### src/rtl/mem_spi_arbiter.sv
// mem_spi_arbiter: shares the board-to-board SPI master between two byte
// requesters, owns the go/busy handshake and recovers a hung transfer.
module mem_spi_arbiter #(
  parameter int unsigned TIMEOUT_CYCLES = 1024,
  parameter bit          FIXED_PRIO     = 1'b0,
  parameter logic [7:0]  ERR_BYTE       = 8'hFF
) (
  input  logic       SYSCLK,
  input  logic       resetb,
  input  logic       req0,
  input  logic [7:0] wdata0,
  output logic [7:0] rdata0,
  output logic       done0,
  input  logic       req1,
  input  logic [7:0] wdata1,
  output logic [7:0] rdata1,
  output logic       done1,
  output logic       spi_go,
  output logic [7:0] spi_datai,
  input  logic       spi_busy,
  input  logic [7:0] spi_datao,
  output logic       spi_resetb,
  output logic       owner,
  output logic       active,
  output logic       err_timeout,
  input  logic       err_clear
);

  localparam int unsigned CW = $clog2(TIMEOUT_CYCLES) + 1;
  localparam logic [CW-1:0] TLAST = CW'(TIMEOUT_CYCLES - 1);

  typedef enum logic [2:0] {
    S_IDLE,
    S_LAUNCH,
    S_XFER,
    S_DONE,
    S_RECOVER,
    S_ABORT
  } state_t;

  state_t        state;
  logic [CW-1:0] tcnt;
  logic          last_grant;
  logic          abort_ph;
  logic          pick1;
  logic          tmo;

  // Requester 1 wins when alone, or on a round-robin tie after requester 0
  assign pick1 = req1 & (~req0 | (~FIXED_PRIO & ~last_grant));
  assign tmo   = (tcnt == TLAST);

  always_ff @(posedge SYSCLK or negedge resetb) begin
    if (!resetb) begin
      state       <= S_IDLE;
      tcnt        <= '0;
      last_grant  <= 1'b1;
      abort_ph    <= 1'b0;
      spi_go      <= 1'b0;
      spi_datai   <= 8'h00;
      spi_resetb  <= 1'b0;
      rdata0      <= 8'h00;
      rdata1      <= 8'h00;
      done0       <= 1'b0;
      done1       <= 1'b0;
      owner       <= 1'b0;
      active      <= 1'b0;
      err_timeout <= 1'b0;
    end else begin
      spi_resetb <= 1'b1;
      done0      <= 1'b0;
      done1      <= 1'b0;
      case (state)
        S_IDLE: begin
          if (req0 | req1) begin
            owner     <= pick1;
            spi_datai <= pick1 ? wdata1 : wdata0;
            tcnt      <= '0;
            spi_go    <= 1'b1;
            active    <= 1'b1;
            state     <= S_LAUNCH;
          end
        end
        S_LAUNCH, S_XFER: begin
          tcnt <= tcnt + CW'(1);
          if (tmo) begin
            spi_go      <= 1'b0;
            spi_resetb  <= 1'b0;
            err_timeout <= 1'b1;
            if (owner) rdata1 <= ERR_BYTE;
            else       rdata0 <= ERR_BYTE;
            abort_ph    <= 1'b0;
            state       <= S_ABORT;
          end else if (state == S_LAUNCH) begin
            if (spi_busy) begin
              spi_go <= 1'b0;
              state  <= S_XFER;
            end
          end else if (!spi_busy) begin
            if (owner) begin
              rdata1 <= spi_datao;
              done1  <= 1'b1;
            end else begin
              rdata0 <= spi_datao;
              done0  <= 1'b1;
            end
            state <= S_DONE;
          end
        end
        // Hold the master in reset for two cycles, then finish as DONE
        S_ABORT: begin
          if (!abort_ph) begin
            abort_ph   <= 1'b1;
            spi_resetb <= 1'b0;
          end else begin
            if (owner) done1 <= 1'b1;
            else       done0 <= 1'b1;
            state <= S_DONE;
          end
        end
        S_DONE: begin
          last_grant <= owner;
          state      <= S_RECOVER;
        end
        S_RECOVER: begin
          active <= 1'b0;
          state  <= S_IDLE;
        end
        default: begin
          active <= 1'b0;
          state  <= S_IDLE;
        end
      endcase
      if (err_clear) err_timeout <= 1'b0;
    end
  end

endmodule

### config.mk
export PLATFORM = asap7
export DESIGN_NAME = mem_spi_arbiter
export DESIGN_NICKNAME = d
export VERILOG_FILES = /design/src/rtl/mem_spi_arbiter.sv
export SDC_FILE = /design/constraint.sdc
export NUM_CORES = 1
export LEC_CHECK = 0
export ABC_AREA = 1
export BUFFER_PORTS_ARGS = -buffer_cell BUFx4_ASAP7_75t_R
export CAP_MARGIN = 20
export CORE_AREA = 2.5 2.5 14.2 14.4
export CORNER = BC
export CTS_BUF_LIST = BUFx8_ASAP7_75t_R
export DETAILED_ROUTE_END_ITERATION = 8
export DIE_AREA = 0 0 16.7 16.9
export SLEW_MARGIN = 20
export SYNTH_ARGS = -nofsm -noshare
export SYNTH_HDL_FRONTEND = slang
export SYNTH_SLANG_ARGS = --single-unit
### constraint.sdc
# times in ps, capacitances in fF
create_clock -name SYSCLK -period 500 [get_ports SYSCLK]
set_input_delay 100 -clock SYSCLK [delete_from_list [all_inputs] [get_ports SYSCLK]]
set_output_delay 100 -clock SYSCLK [all_outputs]
set_load 2 [all_outputs]
### asap7_excerpts/config.mk
# Excerpt of asap7/config.mk
# The design's config.mk overrides what is set with ?=.
export DONT_USE_CELLS          = *x1p*_ASAP7* *xp*_ASAP7*
export DONT_USE_CELLS          += SDF* ICG*
export IO_PLACER_H             ?= M4
export IO_PLACER_V             ?= M5
export PLACE_DENSITY ?= 0.60
export MIN_ROUTING_LAYER       ?= M2
export MIN_CLK_ROUTING_LAYER   ?= M4
export MAX_ROUTING_LAYER       ?= M7
### asap7_excerpts/tech.lef
# Excerpt of asap7/lef/asap7_tech_1x_201209.lef
LAYER M2
  TYPE ROUTING ;
  DIRECTION HORIZONTAL ;
  WIDTH 0.018 ;
  PITCH 0.045 0.036 ;
END M2
LAYER M3
  TYPE ROUTING ;
  DIRECTION VERTICAL ;
  PITCH 0.036 ;
  WIDTH 0.018 ;
END M3
LAYER M4
  TYPE ROUTING ;
  DIRECTION HORIZONTAL ;
  PITCH 0.048 ;
  WIDTH 0.024 ;
END M4
LAYER M5
  TYPE ROUTING ;
  DIRECTION VERTICAL ;
  PITCH 0.048 ;
  WIDTH 0.024 ;
END M5
LAYER M6
  TYPE ROUTING ;
  DIRECTION HORIZONTAL ;
  PITCH 0.064 ;
  WIDTH 0.032 ;
END M6
LAYER M7
  TYPE ROUTING ;
  DIRECTION VERTICAL ;
  PITCH 0.064 ;
  WIDTH 0.032 ;
  TYPE ROUTING ;
  DIRECTION VERTICAL ;
END M7
# Excerpt of asap7/lef/asap7sc7p5t_28_R_1x_220121a.lef
SITE asap7sc7p5t
  CLASS CORE ;
  SIZE 0.054 BY 0.270 ;
END asap7sc7p5t
### asap7_excerpts/setRC.tcl
# Excerpt of asap7/setRC.tcl
# Resistance in kohm and capacitance in fF, per um of wire. Final timing uses extracted values instead.
set_layer_rc -layer M2 -resistance 4.62311E-02 -capacitance 1.84542E-01
set_layer_rc -layer M3 -resistance 3.63251E-02 -capacitance 1.53955E-01
set_layer_rc -layer M4 -resistance 2.03083E-02 -capacitance 1.89434E-01
set_layer_rc -layer M5 -resistance 1.93005E-02 -capacitance 1.71593E-01
set_layer_rc -layer M6 -resistance 1.18619E-02 -capacitance 1.76146E-01
set_layer_rc -layer M7 -resistance 1.25311E-02 -capacitance 1.47030E-01
set_wire_rc -signal -resistance 3.23151E-02 -capacitance 1.73323E-01
set_wire_rc -clock -resistance 5.13971E-02 -capacitance 1.44549E-01
### asap7_excerpts/cells.lib
/* An excerpt, not the whole library; the values are those that the flow read. Cells: for some kinds
   of gate, the type with the most total area after synthesis. It also covers part of the worst
   setup path after synthesis. Some of that path's arcs have their delay table, in full. Where
   several tables fit an arc's edges, the slowest sets its delay; tables that set no delay on this
   path are left out. The other tables are samples, cut to their first index points. All files have
   the units and conditions of the first. Other cells, attributes and tables are omitted. */
/* asap7/lib/NLDM/asap7sc7p5t_AO_RVT_FF_nldm_211120.lib.gz */
library (asap7sc7p5t_AO_RVT_FF_nldm_211120) {
  delay_model : table_lookup;
  capacitive_load_unit (1,ff);
  leakage_power_unit : "1pW";
  time_unit : "1ps";
  voltage_unit : "1V";
  nom_temperature : 0;
  nom_voltage : 0.77;
  operating_conditions (PVT_0P77V_0C) {
    process : 1;
    temperature : 0;
    voltage : 0.77;
  }
  lu_table_template (delay_template_7x7_x1) {
    variable_1 : input_net_transition;
    variable_2 : total_output_net_capacitance;
  }
  cell (AO22x1_ASAP7_75t_R) {
    area : 0.13122;
    pin (Y) {
      direction : output;
      function : "(A1 * A2) + (B1 * B2)";
      timing () {
        related_pin : "A2";
        timing_sense : positive_unate;
        timing_type : combinational;
        when : "(A1 * !B1 * !B2)";
        cell_rise (delay_template_7x7_x1) {
          index_1 ("5, 10, 20, 40, 80, 160, 320");
          index_2 ("0.72, 1.44, 2.88, 5.76, 11.52, 23.04, 46.08");
          values ( \
            "16.037, 18.4646, 22.7093, 30.5383, 45.7535, 75.983, 136.327", \
            "17.4207, 19.8389, 24.0834, 31.918, 47.138, 77.3741, 137.721", \
            "20.3107, 22.7247, 26.9399, 34.7717, 49.9937, 80.2326, 140.582", \
            "24.499, 26.935, 31.2176, 39.1473, 54.4099, 84.6439, 145.02", \
            "29.9907, 32.5045, 36.7093, 44.6814, 59.999, 90.3215, 150.718", \
            "37.1368, 39.7894, 44.1855, 52.0609, 67.2389, 97.6456, 158.17", \
            "46.1834, 49.1693, 53.8387, 61.8283, 77.0488, 107.322, 167.903" \
          );
        }
      }
    }
    pin (A1) {
      direction : input;
      capacitance : 0.415121;
    }
    pin (A2) {
      direction : input;
      capacitance : 0.451093;
    }
    pin (B1) {
      direction : input;
      capacitance : 0.439486;
    }
    pin (B2) {
      direction : input;
      capacitance : 0.466129;
    }
  }
  cell (AOI21x1_ASAP7_75t_R) {
    area : 0.11664;
    leakage_power () {
      value : 80.7926;
    }
    pin (Y) {
      direction : output;
      function : "(!A1 * !B) + (!A2 * !B)";
    }
    pin (A1) {
      direction : input;
      capacitance : 1.23979;
    }
    pin (A2) {
      direction : input;
      capacitance : 1.08977;
    }
    pin (B) {
      direction : input;
      capacitance : 1.24162;
    }
  }
}
/* asap7/lib/NLDM/asap7sc7p5t_SIMPLE_RVT_FF_nldm_211120.lib.gz */
library (asap7sc7p5t_SIMPLE_RVT_FF_nldm_250407) {
  lu_table_template (delay_template_7x7) {
    variable_1 : input_net_transition;
    variable_2 : total_output_net_capacitance;
  }
  cell (AND3x1_ASAP7_75t_R) {
    area : 0.08748;
    pin (Y) {
      direction : output;
      function : "(A * B * C)";
      timing () {
        related_pin : "C";
        timing_sense : positive_unate;
        timing_type : combinational;
        cell_rise (delay_template_7x7) {
          index_1 ("5, 10, 20, 40, 80, 160, 320");
          index_2 ("0.72, 1.44, 2.88, 5.76, 11.52, 23.04, 46.08");
          values ( \
            "17.1344, 19.7394, 24.1915, 32.1907, 47.435, 77.6336, 137.918", \
            "17.804, 20.4043, 24.8589, 32.8505, 48.1122, 78.3154, 138.603", \
            "19.0026, 21.6116, 26.0782, 34.0846, 49.3432, 79.5548, 139.834", \
            "20.7297, 23.4116, 27.9541, 36.0842, 51.4143, 81.6178, 141.896", \
            "23.4045, 26.1564, 30.7353, 38.9204, 54.353, 84.6764, 144.965", \
            "27.0181, 29.9648, 34.7576, 43.1155, 58.604, 88.9535, 149.403", \
            "31.4445, 34.7351, 39.9432, 48.6956, 64.5387, 95.1238, 155.654" \
          );
        }
      }
    }
    pin (A) {
      direction : input;
      capacitance : 0.653322;
    }
    pin (B) {
      direction : input;
      capacitance : 0.612447;
    }
    pin (C) {
      direction : input;
      capacitance : 0.645417;
    }
  }
  cell (NOR2x1_ASAP7_75t_R) {
    area : 0.08748;
    cell_leakage_power : 45.8729;
    leakage_power () {
      value : 45.8729;
    }
    pin (Y) {
      direction : output;
      function : "(!A * !B)";
      timing () {
        related_pin : "A";
        timing_sense : negative_unate;
        timing_type : combinational;
        cell_rise (delay_template_7x7) {
          index_1 ("5, 10, 20, 40, 80, 160, 320");
          index_2 ("0.72, 1.44, 2.88, 5.76, 11.52, 23.04, 46.08");
          values ( \
            "6.86443, 8.7756, 12.5136, 19.903, 34.6269, 64.0376, 122.84", \
            "8.09743, 10.0696, 13.8263, 21.2394, 35.9857, 65.4102, 124.214", \
            "9.68593, 12.0373, 16.2116, 23.694, 38.4751, 67.9067, 126.715", \
            "11.8207, 14.7139, 19.708, 28.227, 43.2802, 72.8003, 131.671", \
            "14.3046, 18.1744, 24.5239, 34.8944, 52.2046, 82.3969, 141.324", \
            "17.0951, 22.3245, 30.7872, 44.084, 65.2124, 100.05, 160.623", \
            "20.6172, 27.5904, 38.7637, 56.2782, 83.3718, 126.063, 195.986" \
          );
        }
      }
    }
    pin (A) {
      direction : input;
      capacitance : 1.08944;
    }
    pin (B) {
      direction : input;
      capacitance : 1.10419;
    }
  }
}
/* asap7/lib/NLDM/asap7sc7p5t_SEQ_RVT_FF_nldm_220123.lib */
library (asap7sc7p5t_SEQ_RVT_FF_nldm_220123) {
  power_lut_template (passive_power_template_7x1) {
    variable_1 : input_transition_time;
  }
  cell (DFFASRHQNx1_ASAP7_75t_R) {
    area : 0.37908;
    leakage_power () {
      value : 190.671;
    }
    pin (QN) {
      direction : output;
      function : "IQN";
    }
    pin (CLK) {
      direction : input;
      capacitance : 0.503152;
      internal_power () {
        when : "(!D * !RESETN * !SETN * !QN)";
        rise_power (passive_power_template_7x1) {
          index_1 ("5, 10, 20");
          values ( \
            "0.3345, 0.32966, 0.324972" \
          );
        }
      }
    }
    pin (D) {
      direction : input;
      capacitance : 0.623429;
    }
    pin (RESETN) {
      direction : input;
      capacitance : 0.802909;
    }
    pin (SETN) {
      direction : input;
      capacitance : 1.16446;
    }
    ff (IQN,IQNN) {
      clear : "!SETN";
      clocked_on : "CLK";
      next_state : "!D";
      preset : "!RESETN";
    }
  }
}
# [Cells and area after synthesis, for the excerpt's cell types]
[synth_cells_by_type] cell="DFFASRHQNx1" count=47 total_area_um2=17.817
[synth_cells_by_type] cell="AOI21x1" count=37 total_area_um2=4.316
[synth_cells_by_type] cell="NOR2x1" count=30 total_area_um2=2.624
[synth_cells_by_type] cell="AO22x1" count=5 total_area_um2=0.656
[synth_cells_by_type] cell="AND3x1" count=5 total_area_um2=0.437
[synth_cells_by_type] cell="types not in the excerpt (26)" count=161 total_area_um2=14.478
[synth_cells_by_type] cell="total" count=285 total_area_um2=40.328

# [Cell delays on the worst setup path before layout]
# Ideal clock, no wire load.
[synth_path_start] path_kind="input -> register" input_arrival_ps=100.0
[synth_path_arcs] cell="NOR2x1" arc="A->Y" edge_in_out="fall->rise" input_transition_ps=0.0 load_fF=1.28 cell_delay_ps=7.1 t_out_ps=107.1
[synth_path_arcs] cell="AND3x1" arc="C->Y" edge_in_out="rise->rise" input_transition_ps=10.3 load_fF=2.87 cell_delay_ps=24.9 t_out_ps=131.9
[synth_path_arcs] cell="NOR2x1" arc="B->Y" edge_in_out="rise->fall" input_transition_ps=21.9 load_fF=5.07 cell_delay_ps=21.4 t_out_ps=153.3
[synth_path_arcs] cell="INVx1" arc="A->Y" edge_in_out="fall->rise" input_transition_ps=29.8 load_fF=3.45 cell_delay_ps=20.4 t_out_ps=173.7
[synth_path_arcs] cell="AO22x1" arc="A2->Y" edge_in_out="rise->rise" input_transition_ps=26.9 load_fF=0.62 cell_delay_ps=21.4 t_out_ps=195.1
[synth_capture] arrival_time_ps=195.1 t_required_ps=485.1 path_slack_ps=290.0

==> results.cfg <==
[pwr]
leakage_nw = 23.93
vdd_drop_max_uv = 2571
finalPower_uw = 772.0
p_per_area_nw_per_um2 = 15070

[sta]
fin_crit_sh_pct = 68.86
max_slew_margin_pct = 60.75
hold_violations = 0
finalCriticalPeriod_ps = 344.3
finalMaxSlewViolations = 0
setup_viol = 0
worstMarginPinSlew_ps = 125.6
max_freq_ghz = 2.904
rsz0062_at_grt = no
whs_ps = 38.42
tns_ps = 0
finClkSkew_ps = 3.791

[global_routing]
grt_use_total_pct = 3.807
grt_pass1_wl_mm = 1.382
grt.overflow.total = 0
grt_pass1_vias = 2718
grt_start_max_net_pins = 48

[clocking]
cts_setup_buffers = 0
cts_root_buf = BUFx8
insertion_delay_ps = 39
clk_path_buf_depth = 2
cts_made_buffers = 5
path_clk_slew_ps = 18
cts_tree = done
htreeDepth = 2
cts_resized = 0
cts_num_sinks = 47
hold_buffers = 0

[worst_setup_path]
reg2reg_slack_ps = 228
worstPathCellList = INVx1 > BUFx4
start_kind = register
slowest_stage = DFFASRHQNx1
cp_top_family = buffers and inverters
critPathKind = reg -> out
crit_path_max_incr_delay_ps = 90
arrival_ps = 244
cp_num_buf_inv = 2
cp.required_ps = 400
critPathMaxFanout = 13
worstSetupEndpointType = output pin

[drt]
via_count = 2662
wl_per_cell_um = 1.813
dr.pass1.iters = 3
wl_m3_um = 399
drc_errors = 0
ant_nets = 0
highest_layer = M5
wl_m4_um = 75
wl_m2_um = 345
wirelength_um = 863
via_per_inst = 5.592
drt_iter0_markers = 54

[finish]
n_antenna_cell = 0
layout_common_cells = BUFx4, INVx1, DFFASRHQNx1, TIEHIx1, AOI21x1
fill_cells = 691
layout.nets = 419
area_growth_pct = 27.04
final_common_cell = BUFx4
drive_gt1_share_pct = 27.69

[place]
hpwl_um = 688
numPortBuffers = 60
gp_congestion = 0.5190

[floorplanning]
fp-row-count = 43
pin_count = 61
die_area_um2 = 282.2
initial_core_util_pct = 29.92
fp.coreArea_um2 = 134.8
die_y_um = 16.90
die_w_um = 16.70

[yosys]
netlist_area_um2 = 40.33
ys_top_cells_by_area = DFFASRHQNx1, AOI21x1, AO21x1, NOR2x1, INVx1
seq_area_frac_synth_pct = 44.18
synth_top_cell_by_area = DFFASRHQNx1
synth_cells = 285
ys_seq_elements = 47
yosysWarnings = 1
synth_top_cell_area_share_pct = 44.18
synth.distinct_cells = 31
syn_avg_cell_area_um2 = 0.1415

[status]
status = completed

[hold_path]
hold_path.class = reg -> reg

[job]
drv_cap = 0
==> worst reg2reg max path, stage by stage (launching register included) <==
cell	delay, ps
DFFASRHQNx1	90
INVx1	73
OR5x1	75
AOI21x1	23
NOR2x2	9
==> cells in the mapped netlist (all sizes together) <==
cell type and n:
INV 50, DFFASRHQN 47, NOR2 43, AOI21 37, AO21 34, NAND2 16
AND2 9, BUF 9, OAI21 7, AND3 5, AO22 5, XOR2 5
NAND3 3, OR4 3, OA21 2, OR5 2, AOI211 1, NOR3 1
OA22 1, OAI22 1, OR2 1, OR3 1, TIEHI 1, XNOR2 1
==> worst paths after layout <==
| check | cells after the start | startpoint | to |
|---|---|---|---|
| worst max-delay path | 2 | owner | owner |
| worst min-delay path | 1 | spi_go | spi_go |
| worst max register to register | 4 | owner | rdata0[1] |
| worst min register to register | 1 | spi_go | spi_go |
| max in group asynchronous | 1 | resetb | last_grant |
| min in group asynchronous | 1 | resetb | rdata1[7] |
==> power by group <==
part,internal (mW),switching [mW]
clock,0.0470,0.0471
combinational,0.189,0.234
sequential,0.211,0.0443
total,0.447,0.325
==> layer usage <==
layer / up-vias / GRT usage [%]
M1: 1071 / -
M2: 1447 / 8.337
M3: 108 / 7.119
M4: 36 / 1.778
M5: 0 / 1.379
M6: 0 / 0
M7: - / 0
==> sequential cells by signal, summed over array words and instances, names as in the netlist <==
signal	count
abort_ph	1
done1	1
rdata0	8
rdata1	8
spi_datai	8
err_timeout	1
active	1
last_grant	1
state	3
spi_go	1
spi_resetb	1
done0	1
tcnt	11
owner	1
==> logic make-up (layout without fill, tap and decap cells) <==
kind of cell / after synthesis / count (layout) / share of synthesized area (%)
simple gates: 84 / 84 / 22.45
xor+xnor: 6 / 6 / 2.386
compound gates: 88 / 88 / 23.39
flops: 47 / 47 / 44.18
buf+inv: 59 / 118 / 7.484
other cells: 1 / 47 / 0.1085
==> per-stage QoR <==
step / instance area (um^2) / utilization, % / instances / setup slack [ps]
2_1_floorplan: 42.34 / - / 331 / 290.0
3_3_place_gp: 50.21 / 37.25 / 468 / 197.9
3_5_place_dp: 50.21 / 37.25 / 468 / 196.2
4_1_cts: 51.23 / 38.01 / 476 / 154.9
5_1_grt: 51.23 / 38.01 / 476 / 145.9
6_report: 51.23 / 38.01 / 476 / 155.7
==> layout make-up <==
cell class / instances / area (um^2) / share of cell area [%]
Clock inverter: 3 / 0.1458 / 0.2846
Multi-Input combinational cell: 178 / 19.45 / 37.96
Sequential cell: 47 / 17.82 / 34.78
Tap cell: 86 / 2.508 / 4.895
Clock buffer: 5 / 0.8748 / 1.707
Inverter: 50 / 2.260 / 4.411
Tie cell: 47 / 2.056 / 4.013
Timing Repair Buffer: 60 / 6.124 / 11.95
Note: power is estimated with default switching activity, not from simulation.
